[src/rtl/spi_slave_shifter.sv]
// SPI responder shift engine: synchronises SCLK/SS_N/MOSI into pclk, handles all CPOL/CPHA modes.
// Optional SPI_SLAVE_OVERRUN_EN adds rx_ack_i / rx_overrun_o for unread-byte tracking.
module spi_slave_shifter #(
  parameter int                DATA_W       = 8,
  parameter logic [DATA_W-1:0] UNDERRUN_VAL = 8'hFF
) (
  input  logic              pclk,
  input  logic              preset,
  input  logic              sclk_i,
  input  logic              ss_n_i,
  input  logic              mosi_i,
  input  logic              cpol_i,
  input  logic              cpha_i,
  input  logic              lsbfe_i,
  input  logic [DATA_W-1:0] tx_data_i,
  input  logic              tx_load_i,
`ifdef SPI_SLAVE_OVERRUN_EN
  input  logic              rx_ack_i,
  output logic              rx_overrun_o,
`endif
  output logic              tx_ready_o,
  output logic [DATA_W-1:0] rx_data_o,
  output logic              rx_valid_o,
  output logic              miso_o,
  output logic              miso_oe_o,
  output logic              busy_o,
  output logic              underrun_o
);

  localparam int CNT_W = $clog2(DATA_W) + 1;

  typedef enum logic [1:0] {ST_IDLE, ST_LOAD, ST_SHIFT} state_t;

  state_t             r_state;
  logic               r_sclk_s1, r_sclk_s2, r_sclk_s3;
  logic               r_ss_s1, r_ss_s2;
  logic               r_mosi_s1, r_mosi_s2;
  logic               r_cpol, r_cpha, r_lsbfe;
  logic [DATA_W-1:0]  r_tx_sr, r_rx_sr, r_tx_buf, r_rx_data;
  logic [CNT_W-1:0]   r_bit_cnt;
  logic               r_tx_full;
  logic               r_rx_valid, r_miso, r_miso_oe, r_busy, r_underrun;
  logic               r_hold, r_reload_pend;

  logic               w_sclk_rise, w_sclk_fall, w_lead, w_trail, w_sample, w_shift;
  logic [DATA_W-1:0]  w_rx_next, w_reload_val, w_tx_adv;
  logic               w_reload_bit, w_adv_bit, w_byte_done;
  logic [CNT_W-1:0]   w_cnt_inc;

  assign w_sclk_rise  = r_sclk_s2 & ~r_sclk_s3;
  assign w_sclk_fall  = ~r_sclk_s2 & r_sclk_s3;
  assign w_lead       = r_cpol ? w_sclk_fall : w_sclk_rise;
  assign w_trail      = r_cpol ? w_sclk_rise : w_sclk_fall;
  assign w_sample     = r_cpha ? w_trail : w_lead;
  assign w_shift      = r_cpha ? w_lead : w_trail;
  assign w_rx_next    = r_lsbfe ? {r_mosi_s2, r_rx_sr[DATA_W-1:1]} : {r_rx_sr[DATA_W-2:0], r_mosi_s2};
  assign w_reload_val = r_tx_full ? r_tx_buf : UNDERRUN_VAL;
  assign w_reload_bit = r_lsbfe ? w_reload_val[0] : w_reload_val[DATA_W-1];
  assign w_tx_adv     = r_lsbfe ? {1'b0, r_tx_sr[DATA_W-1:1]} : {r_tx_sr[DATA_W-2:0], 1'b0};
  assign w_adv_bit    = r_lsbfe ? r_tx_sr[1] : r_tx_sr[DATA_W-2];
  assign w_cnt_inc    = r_bit_cnt + CNT_W'(1);
  assign w_byte_done  = w_sample && (w_cnt_inc == CNT_W'(DATA_W));

  always_ff @(posedge pclk or posedge preset) begin
    if (preset) begin
      r_state       <= ST_IDLE;
      r_sclk_s1     <= 1'b0;
      r_sclk_s2     <= 1'b0;
      r_sclk_s3     <= 1'b0;
      r_ss_s1       <= 1'b1;
      r_ss_s2       <= 1'b1;
      r_mosi_s1     <= 1'b0;
      r_mosi_s2     <= 1'b0;
      r_cpol        <= 1'b0;
      r_cpha        <= 1'b0;
      r_lsbfe       <= 1'b0;
      r_tx_sr       <= '0;
      r_rx_sr       <= '0;
      r_tx_buf      <= '0;
      r_rx_data     <= '0;
      r_bit_cnt     <= '0;
      r_tx_full     <= 1'b0;
      r_rx_valid    <= 1'b0;
      r_miso        <= 1'b0;
      r_miso_oe     <= 1'b0;
      r_busy        <= 1'b0;
      r_underrun    <= 1'b0;
      r_hold        <= 1'b0;
      r_reload_pend <= 1'b0;
    end else begin
      r_sclk_s1  <= sclk_i;
      r_sclk_s2  <= r_sclk_s1;
      r_sclk_s3  <= r_sclk_s2;
      r_ss_s1    <= ss_n_i;
      r_ss_s2    <= r_ss_s1;
      r_mosi_s1  <= mosi_i;
      r_mosi_s2  <= r_mosi_s1;
      r_rx_valid <= 1'b0;
      r_underrun <= 1'b0;

      if (tx_load_i && !r_tx_full) begin
        r_tx_buf  <= tx_data_i;
        r_tx_full <= 1'b1;
      end

      case (r_state)
        ST_IDLE: begin
          r_miso_oe <= 1'b0;
          r_busy    <= 1'b0;
          r_bit_cnt <= '0;
          if (!r_ss_s2) begin
            r_cpol  <= cpol_i;
            r_cpha  <= cpha_i;
            r_lsbfe <= lsbfe_i;
            r_state <= ST_LOAD;
          end
        end
        ST_LOAD: begin
          r_tx_sr <= w_reload_val;
          r_miso  <= w_reload_bit;
          if (r_tx_full) r_tx_full <= 1'b0;
          else           r_underrun <= 1'b1;
          r_bit_cnt     <= '0;
          r_rx_sr       <= '0;
          r_miso_oe     <= 1'b1;
          r_busy        <= 1'b1;
          // With CPHA=1 the first leading edge must keep the bit LOAD already presented.
          r_hold        <= r_cpha;
          r_reload_pend <= 1'b0;
          r_state       <= ST_SHIFT;
        end
        ST_SHIFT: begin
          if (w_sample) begin
            r_rx_sr <= w_rx_next;
            if (w_byte_done) begin
              r_rx_data     <= w_rx_next;
              r_rx_valid    <= 1'b1;
              r_bit_cnt     <= '0;
              r_reload_pend <= 1'b1;
            end else begin
              r_bit_cnt <= w_cnt_inc;
            end
          end else if (w_shift) begin
            // Next-byte reload waits for the shift edge so a frame ending here never consumes the buffer.
            if (r_reload_pend) begin
              r_tx_sr <= w_reload_val;
              r_miso  <= w_reload_bit;
              if (r_tx_full) r_tx_full <= 1'b0;
              else           r_underrun <= 1'b1;
              r_reload_pend <= 1'b0;
            end else if (r_hold) begin
              r_hold <= 1'b0;
            end else begin
              r_tx_sr <= w_tx_adv;
              r_miso  <= w_adv_bit;
            end
          end
        end
        default: r_state <= ST_IDLE;
      endcase

      if (r_ss_s2 && (r_state != ST_IDLE)) begin
        r_state       <= ST_IDLE;
        r_miso_oe     <= 1'b0;
        r_busy        <= 1'b0;
        r_bit_cnt     <= '0;
        r_hold        <= 1'b0;
        r_reload_pend <= 1'b0;
      end
    end
  end

`ifdef SPI_SLAVE_OVERRUN_EN
  logic r_unread, r_overrun;
  logic w_rx_done;

  assign w_rx_done = (r_state == ST_SHIFT) && w_byte_done;

  always_ff @(posedge pclk or posedge preset) begin
    if (preset) begin
      r_unread  <= 1'b0;
      r_overrun <= 1'b0;
    end else if (w_rx_done) begin
      r_unread <= 1'b1;
      if (rx_ack_i)      r_overrun <= 1'b0;
      else if (r_unread) r_overrun <= 1'b1;
    end else if (rx_ack_i) begin
      r_unread  <= 1'b0;
      r_overrun <= 1'b0;
    end
  end

  assign rx_overrun_o = r_overrun;
`endif

  assign tx_ready_o = ~r_tx_full;
  assign rx_data_o  = r_rx_data;
  assign rx_valid_o = r_rx_valid;
  assign miso_o     = r_miso;
  assign miso_oe_o  = r_miso_oe;
  assign busy_o     = r_busy;
  assign underrun_o = r_underrun;

endmodule

[config.mk]
export PLATFORM = ihp-sg13g2
export DESIGN_NAME = spi_slave_shifter
export DESIGN_NICKNAME = d
export VERILOG_FILES = /design/src/rtl/spi_slave_shifter.sv
export SDC_FILE = /design/constraint.sdc
export NUM_CORES = 1
export LEC_CHECK = 0
export BUFFER_PORTS_ARGS = -buffer_cell sg13g2_buf_2
export CAP_MARGIN = 20
export CORE_MARGIN = 18
export CORE_UTILIZATION = 60
export CTS_CLUSTER_DIAMETER = 60
export CTS_CLUSTER_SIZE = 5
export DETAILED_ROUTE_END_ITERATION = 10
export GPL_TIMING_DRIVEN = 0
export HOLD_SLACK_MARGIN = 0.02
export PLACE_DENSITY = 0.85
export REMOVE_ABC_BUFFERS = 1
export SYNTH_ARGS = -nofsm -noshare
export SYNTH_HDL_FRONTEND = slang
export SYNTH_SLANG_ARGS = --single-unit
[constraint.sdc]
create_clock -name pclk -period 2.4 [get_ports pclk]
set_input_delay 0.36 -clock pclk [delete_from_list [all_inputs] [get_ports pclk]]
set_output_delay 0.36 -clock pclk [all_outputs]
set_load 0.1 [all_outputs]
After elaboration in Yosys (flattened, before gate mapping)
Index checks and enable logic that the tools add are counted.
W data, S select, Z words.
Cells by class
  equal/unequal tests: 15
  reduce and logical (&&, ||, !) cells: 19
  add/sub/neg operators: 1
  bitwise gates (word level): 6
  muxes and demuxes: 54
Operator list (count)
  $mux W8: 8
  $pmux W8 S2: 2
  $mux W1: 31
  $ne A3 B3 Y1 const B: 6
  $mux W4: 3
  $pmux W1 S2: 6
  $reduce_bool A3 Y1: 3
  $ne A2 B2 Y1 const B: 4
  $ne A4 B4 Y1 const B: 2
  $pmux W4 S2: 1
  $reduce_and A2 Y1: 4
  $reduce_and A4 Y1: 2
  $pmux W2 S3: 1
  $reduce_and A3 Y1: 2
  $add A4 B1 Y4 const B: 1
  $eq A4 B4 Y1 const B: 1
  $mux W2: 2
  $not A1 Y1: 4
  $reduce_bool A2 Y1: 2
  $logic_and A1 B1 Y1: 3
  $and A1 B1 Y1: 2
  $eq A2 B1 Y1 const B: 1
  $eq A2 B2 Y1 const B: 1
  $logic_not A2 Y1: 1
  2 further kinds: 2
Storage, ports and cells
  input bits: 17
  flip-flop bits (word level): 55
  word-level logic and storage cells: 118
  output and inout bits: 14

Logic depth before layout (Yosys ltp)
Gate-level depths: netlist of the first run.
  depth in word-level cells: 9
  mapped depth: 8
  gate-level depth less buffers: 5

Least setup slack after synthesis of the first run
OpenSTA, ideal clock, no wires.
  path type: register to output
  start: register busy_o (netlist name)
  end: output port miso_oe_o
  arrival time: 0.870 ns
  path buffers: 1
  slack: 1.170 ns
  stages on the path, launching flop included: 2
  cells stage by stage: dfrbpq_1 buf_1
RTL lines
  end: declaration: RTL line 25  | output logic miso_oe_o,

Final worst setup path of the first run
  start: register r_state[1]
  end: register r_tx_sr[2]
On the way
  cells in the longest elaborated chain, start to end: 3
Ends and longest elaborated chain
  start: declaration: RTL line 34  | state_t r_state;
  start signal: assignment: RTL line 66  | r_state <= ST_IDLE;
  start signal: assignment: RTL line 115  | r_state <= ST_LOAD;
  start signal: assignment: RTL line 130  | r_state <= ST_SHIFT;
  $eq A2 B2 Y1 / $eq A2 B1 Y1 (equally long branches): RTL line 106  | case (r_state)
  $ne A3 B3 Y1 (no source line) (tied with other cells)
  $reduce_and A4 Y1 (no source line)
  end signal: assignment: RTL line 119  | r_tx_sr <= w_reload_val;
  end signal: assignment: RTL line 146  | r_tx_sr <= w_reload_val;
  end signal: assignment: RTL line 154  | r_tx_sr <= w_tx_adv;
  end: declaration: RTL line 39  | logic [DATA_W-1:0] r_tx_sr, r_rx_sr, r_tx_buf, r_rx_data;
Several ways; a longest one is shown, not always the timed one.
A chain may end at the register's enable or synchronous reset.

==> reports/metrics.cfg, run 1 <==
[power_and_ir_drop]
internal_power_mw=1.856
p_switching_uw=539.1
p_leak_nw=166.5
p_seq_share_pct=64.4
max-vdd-ir-drop_mv=4.213
powerDensity_mw_per_mm2=475.1
clkPwrFrac_pct=13.4
swShare_pct=22.51
p_comb_share_pct=22.1

[floorplanning]
die_w_um=123.6
nWellTaps=0
coreArea_mm2=0.007225
die-height_um=123.6
io-pin-count=31
start_util_pct=63.66
placementRows=22
die-area_mm2=0.01527

[route]
via_per_inst=6.304
routed-wl-metal3_mm=3.117
metal2_length_mm=3.982
avgRoutedWirePerCell_um=25.40
wl_mm=7.264
drc=0
route.metal4.wl_um=165
drtAntennaViolNets=0
num_vias=1803
drtIter0Drc=136
dr.pass1.iters=4

[min_path]
holdPathStages=0
min_to=r_sclk_s2
min-delay-start=r_sclk_s1
worst_hold_path_type=reg2reg

[sta]
finClkSkew_ns=0.005341
setup_viol=0
tightestPinTransition_ns=0.3296
setup_tns_ns=0
fanout_violations=0
timing.fmax_mhz=610.2
slew_violations=0
slew_headroom_pct=86.86
hold_viol=0
rsz0062_at_grt=no
worst_slack_ns=0.7611
fin_crit_ns=1.639
layout_worst_path_cycle_share_pct=68.29

[clock_tree]
clkLatencyLatePin_ns=0.23
numCtsBuffers=9
htree_levels=3
cts_max_path_buffers=2
ctsHoldBuffers=0
clkTransAtPathRegs_ns=0.05
postCtsSetupBuffers=0
root_buffer=buf_4
cts_tree=built
cts_resized=0
clock_sinks=55

[place]
dpl.hpwl_mm=5.445
gp_congestion=0.4762
placedCellCount=276
post-place-ws_ns=0.8111
port-buffer-count=30

[logic_synthesis]
yosysMostFrequentCell=dfrbpq_1
ys_types=28
ys_seq_elements=55
yosys.area.top_type=dfrbpq_1
avgSynthCellArea_um2=20.00
yosys.area.top_type_share_pct=58.58
synthTopCellsByCount=55 x dfrbpq_1, 23 x o21ai_1, 20 x nand2b_1, 19 x mux2_1
ys.flop_type=dfrbpq_1
synth_cells=230
yosysSeqAreaShare_pct=58.58
yosysWarnings=1
synthTopCellsByArea=dfrbpq_1 59%, mux2_1 7.5%, o21ai_1 4.5%
synth_area_mm2=0.004600

[critical_path]
ff2ff_setup_slack_ns=0.76
crit_type=reg2reg
worst_setup_path_end_kind=flip-flop
cp-start-kind=flip-flop
cp.required_ns=2.51
worst-path-max-fanout=8
cp.arrival_ns=1.75
reg2reg_depth=8
reg2reg_from=r_state[1]
reg2reg_to=r_tx_sr[2]

[grt]
overflow=0
grt_pass1_wl_mm=11.46
grt_pass1_vias=1839
grt_use_total_pct=6.684
grt_max_degree=9
antenna_found_initial=0

[cells_and_area]
drive_gt1_share_pct=17.13
antenna_cells=0
fillers=328
num-nets-final=304
stdcell_count=286
syn2layout_area_growth_pct=9.586

[run]
maxCapViolations=0

[outcome]
status=completed

-- worst max path at each step --
stage	from	to	slack [ns]	cells after the start
CTS	r_state[1]	r_tx_sr[2]	0.80	8
detailed placement	r_state[1]	r_tx_sr[2]	0.81	8
floorplan	preset	busy_o	0.87	1
global route	r_state[1]	r_tx_sr[2]	0.62	8
global placement	preset	rx_data_o[2]	0.48	2
finish	r_state[1]	r_tx_sr[2]	0.76	8
-- layout make-up --
class                           instances  area (um^2)  share of cell area (%)
Sequential cell                        55         2694                   53.46
Multi-Input combinational cell        153         1678                   33.30
Timing Repair Buffer                   59        482.6                   9.575
Clock buffer                            9        130.6                   2.592
Inverter                                9        48.99                  0.9719
Clock inverter                          1        5.443                  0.1080
-- cell usage in the layout, fill, tap and decap left out, types with 13 or more instances in the layout --
cell,count
dfrbpq_1,55
buf_1,29
nand2b_1,20
a21oi_1,14
mux2_1,19
o21ai_1,23
nand3_1,13
buf_2,30
nor2b_1,14
-- per-layer routing --
metal | track usage, % | share of wire, %
Metal2 | 17.40 | 55
Metal3 | 10.23 | 43
Metal4 | 0 | 2.3
Metal5 | 0 | 0
-- state kept, by name (all words and copies together), names as in the netlist, 2 cells and up --
name and cells:
r_rx_sr 8, r_bit_cnt 4, r_tx_buf 8, rx_data_o 8, r_tx_sr 8, r_state 2
-- power groups by stage --
stage / clock [mW] / sequential (mW) / combinational (mW)
5_1_grt: 0.361 / 1.55 / 0.570
3_3_place_gp: 0 / 1.59 / 0.443
2_1_floorplan: 0 / 1.60 / 0.339
6_report: 0.321 / 1.54 / 0.530
4_1_cts: 0.334 / 1.54 / 0.527
3_5_place_dp: 0 / 1.56 / 0.525
-- stage by stage --
stage | instance area (um^2) | power (mW) | util [%] | hold slack (ns)
after floorplan | 4422 | 1.943 | - | 0.1836
after global placement | 4694 | 2.031 | 64.97 | 0.1851
after detailed placement | 4904 | 2.084 | 67.88 | 0.1842
after CTS | 5040 | 2.403 | 69.76 | 0.1973
after global routing | 5040 | 2.485 | 69.76 | 0.1796
final | 5040 | 2.395 | 69.76 | 0.1962
-- critical path, stage by stage (launching register included) --
cell and delay [ns]:
dfrbpq_1 0.21, buf_1 0.17, nor2b_1 0.16, buf_1 0.20
nand2b_2 0.13, buf_1 0.20, nor2_2 0.21, a22oi_1 0.14
o21ai_1 0.09
-- cell families after synthesis --
kind of cell | after synthesis | share of synthesized area, %
XOR/XNOR | 4 | 1.262
buffers and inverters | 22 | 4.931
AND/OR/NAND/NOR | 75 | 14.36
multiplexers | 25 | 10.49
AO/OA/AOI/OAI | 49 | 10.37
flip-flops | 55 | 58.58
Note: power is estimated with default switching activity, not from simulation.
==> run 2, diff against run 1 <==
- CORE_UTILIZATION: 60 -> 52
- PLACE_DENSITY: 0.85 -> 0.78
- clock period: 2.4 -> 1.5 ns (I/O delays scaled with it)
==> run 2 against run 1 <==
  * Final cell count is the same
  * Global-route usage shrank 0.77 points
  * Sequential share of layout area shrank 0.21 points
  * Design area grew 0.40%
  * Highest routed layer unchanged
==> reports/metrics.cfg, run 2 (synthesis gave the netlist of run 1 again) <==
[outcome]
status=completed  ; unchanged

[grt]
grt_pass1_vias=1869  ; was 1839
overflow=0  ; unchanged
grt_use_total_pct=5.911  ; was 6.684%
busiest_layer=Metal2  ; unchanged
grtUsagemetal4_pct=0  ; unchanged
grt_pass1_wl_mm=11.37  ; was 11.46 mm
use_metal3_pct=9.218  ; was 10.23%
antenna_found_initial=0  ; unchanged
grt.metal2_usage_pct=15.20  ; was 17.40%
grt_max_degree=9  ; unchanged

[sta]
fanout_violations=0  ; unchanged
fin_crit_ns=1.412  ; was 1.639 ns
tightestPinTransition_ns=0.3291  ; was 0.3296 ns
layout_worst_path_cycle_share_pct=94.12  ; was 68.29%
setup_viol=0  ; unchanged
slew_headroom_pct=86.87  ; was 86.86%
setup_tns_ns=0  ; unchanged
finClkSkew_ns=0.004010  ; was 0.005341 ns
hold_viol=0  ; unchanged
timing.fmax_mhz=708.3  ; was 610.2 MHz
slew_violations=0  ; unchanged

[critical_path]
reg2reg_depth=9  ; was 8
worst-path-max-fanout=8  ; unchanged
endpoint=r_tx_sr[1]  ; was r_tx_sr[2]
slowest_delay_ns=0.18  ; was 0.21 ns
cp.required_ns=1.60  ; was 2.51 ns
ff2ff_setup_slack_ns=0.09  ; was 0.76 ns
worst_setup_path_end_kind=flip-flop  ; unchanged
crit_start=r_state[0]  ; was r_state[1]
cp.arrival_ns=1.51  ; was 1.75 ns
reg2reg_to=r_tx_sr[1]  ; was r_tx_sr[2]
reg2reg_from=r_state[0]  ; was r_state[1]
crit_type=reg2reg  ; unchanged
crit_top_cell=buf_1  ; unchanged
cp-start-kind=flip-flop  ; unchanged
cp_slowest_cell=dfrbpq_1  ; unchanged
cp_cell_sequence=buf_1, nor2b_1, buf_2, nand2b_2, buf_1, nor2_2, buf_8, a22oi_1, o21ai_1  ; was buf_1, nor2b_1, buf_1, nand2b_2, buf_1, nor2_2, a22oi_1, o21ai_1

[place]
dpl.hpwl_mm=5.297  ; was 5.445 mm
port-buffer-count=30  ; unchanged
gp_congestion=0.4669  ; was 0.4762

[power_and_ir_drop]
p_switching_uw=842.6  ; was 539.1 uW
max-vdd-ir-drop_mv=4.719  ; was 4.213 mV
swShare_pct=22.08  ; was 22.51%
p_seq_share_pct=64.4  ; about the same
clkPwrFrac_pct=13.5  ; was 13.4%
internal_power_mw=2.974  ; was 1.856 mW
powerDensity_mw_per_mm2=754.2  ; was 475.1 mW/mm^2
p_comb_share_pct=22.1  ; about the same
p_leak_nw=248.4  ; was 166.5 nW
total_power_mw=3.817  ; was 2.395 mW

[route]
route.metal4.wl_um=182  ; was 165 um
drtAntennaViolNets=0  ; unchanged
avgRoutedWirePerCell_um=24.16  ; was 25.40 um
dr.pass1.iters=7  ; was 4
num_vias=1747  ; was 1803
via_per_inst=6.108  ; was 6.304
routed-wl-metal3_mm=2.996  ; was 3.117 mm
drc=0  ; unchanged
metal2_length_mm=3.731  ; was 3.982 mm
drtIter0Drc=84  ; was 136
wl_mm=6.911  ; was 7.264 mm

[floorplanning]
die-area_mm2=0.01691  ; was 0.01527 mm^2
coreArea_mm2=0.008491  ; was 0.007225 mm^2
io-pin-count=31  ; unchanged
placementRows=24  ; was 22
die-height_um=130.1  ; was 123.6 um
die_w_um=130.1  ; was 123.6 um
start_util_pct=54.17  ; was 63.66%
nWellTaps=0  ; unchanged

[clock_tree]
clkTransAtPathRegs_ns=0.05  ; about the same
cts_tree=built  ; unchanged
cts_max_path_buffers=2  ; unchanged
clock_sinks=55  ; unchanged
numCtsBuffers=9  ; unchanged
root_buffer=buf_4  ; unchanged
clkLatencyLatePin_ns=0.23  ; about the same
htree_levels=3  ; unchanged

[cells_and_area]
layout_common_cells=55 x dfrbpq_1, 32 x buf_2, 26 x buf_1  ; was 55 x dfrbpq_1, 30 x buf_2, 29 x buf_1
syn2layout_area_growth_pct=10.02  ; was 9.586%
fillers=418  ; was 328
final-seq-area_mm2=0.002694  ; unchanged
antenna_cells=0  ; unchanged
drive_gt1_share_pct=18.18  ; was 17.13%
num-nets-final=304  ; unchanged
multiInputGateArea_mm2=0.001678  ; unchanged
layout_commonest_cell=dfrbpq_1  ; unchanged

[min_path]
worst_hold_path_type=in2reg  ; was reg2reg

[run]
maxCapViolations=0  ; unchanged

[run 2: changes by cell type in the layout (fill, tap and decap cells not counted)]
cell | before | now
buf_8 | 0 | 1
buf_2 | 30 | 32
buf_1 | 29 | 26
[run 2: worst min-delay path by stage]
| stage | startpoint | end | slack, ns | depth (start not counted) |
|---|---|---|---|---|
| after floorplan | r_mosi_s1 | r_mosi_s2 | 0.18 | 0 |
| after global placement | r_sclk_s1 | r_sclk_s2 | 0.18 | 0 |
| after detailed placement | r_sclk_s1 | r_sclk_s2 | 0.18 | 0 |
| after CTS | sclk_i | r_sclk_s1 | 0.06 | 1 |
| after global routing | sclk_i | r_sclk_s1 | 0.04 | 1 |
| final | sclk_i | r_sclk_s1 | 0.08 | 1 |
[run 2: power by group through the flow]
| stage | Combinational, mW | Clock, mW | Sequential [mW] |
|---|---|---|---|
| after CTS | 0.837 | 0.540 | 2.46 |
| after floorplan | 0.543 | 0 | 2.56 |
| after global placement | 0.711 | 0 | 2.54 |
| after global routing | 0.922 | 0.593 | 2.48 |
| final | 0.844 | 0.515 | 2.46 |
| after detailed placement | 0.833 | 0 | 2.49 |
[run 2: layer usage]
layer | part of all wire, % | up-vias
Metal2 | 54 | 769
Metal5 | 0 | -
Metal3 | 43 | 34
Metal4 | 2.6 | 0
Metal1 | - | 944
[run 2: metrics by stage]
stage	instances	cell area (um^2)	setup WS [ns]	hold WS [ns]	util, %
after global placement	247	4694	-0.2981	0.1845	55.28
after floorplan	217	4422	0.08731	0.1836	-
after CTS	285	5035	0.04620	0.05965	59.29
final	286	5060	0.08822	0.07611	59.59
after global routing	286	5060	-0.01577	0.03943	59.59
after detailed placement	275	4897	-0.003983	0.1842	57.67
[run 2: repair_timing]
item | CTS | global route
hold buffers | 0 | 0
setup endpoints to repair | 2 | 12
setup buffers | 0 | 1
gates resized for setup | 1 | 1
pin swaps | 1 | 1
[run 2: cell type report]
cell class                      count  area share [%]
Clock buffer                        9           2.582
Clock inverter                      1          0.1076
Inverter                            9          0.9681
Multi-Input combinational cell    153           33.17
Sequential cell                    55           53.24
Timing Repair Buffer               59           9.932
[run 2: critical path: cells and delay by family, from the launching register on]
family,cells,cell delay [ns]
AOI/OAI and AO/OA,2,0.19
buffers and inverters,4,0.57
DFF,1,0.18
and+or+nand+nor,3,0.33
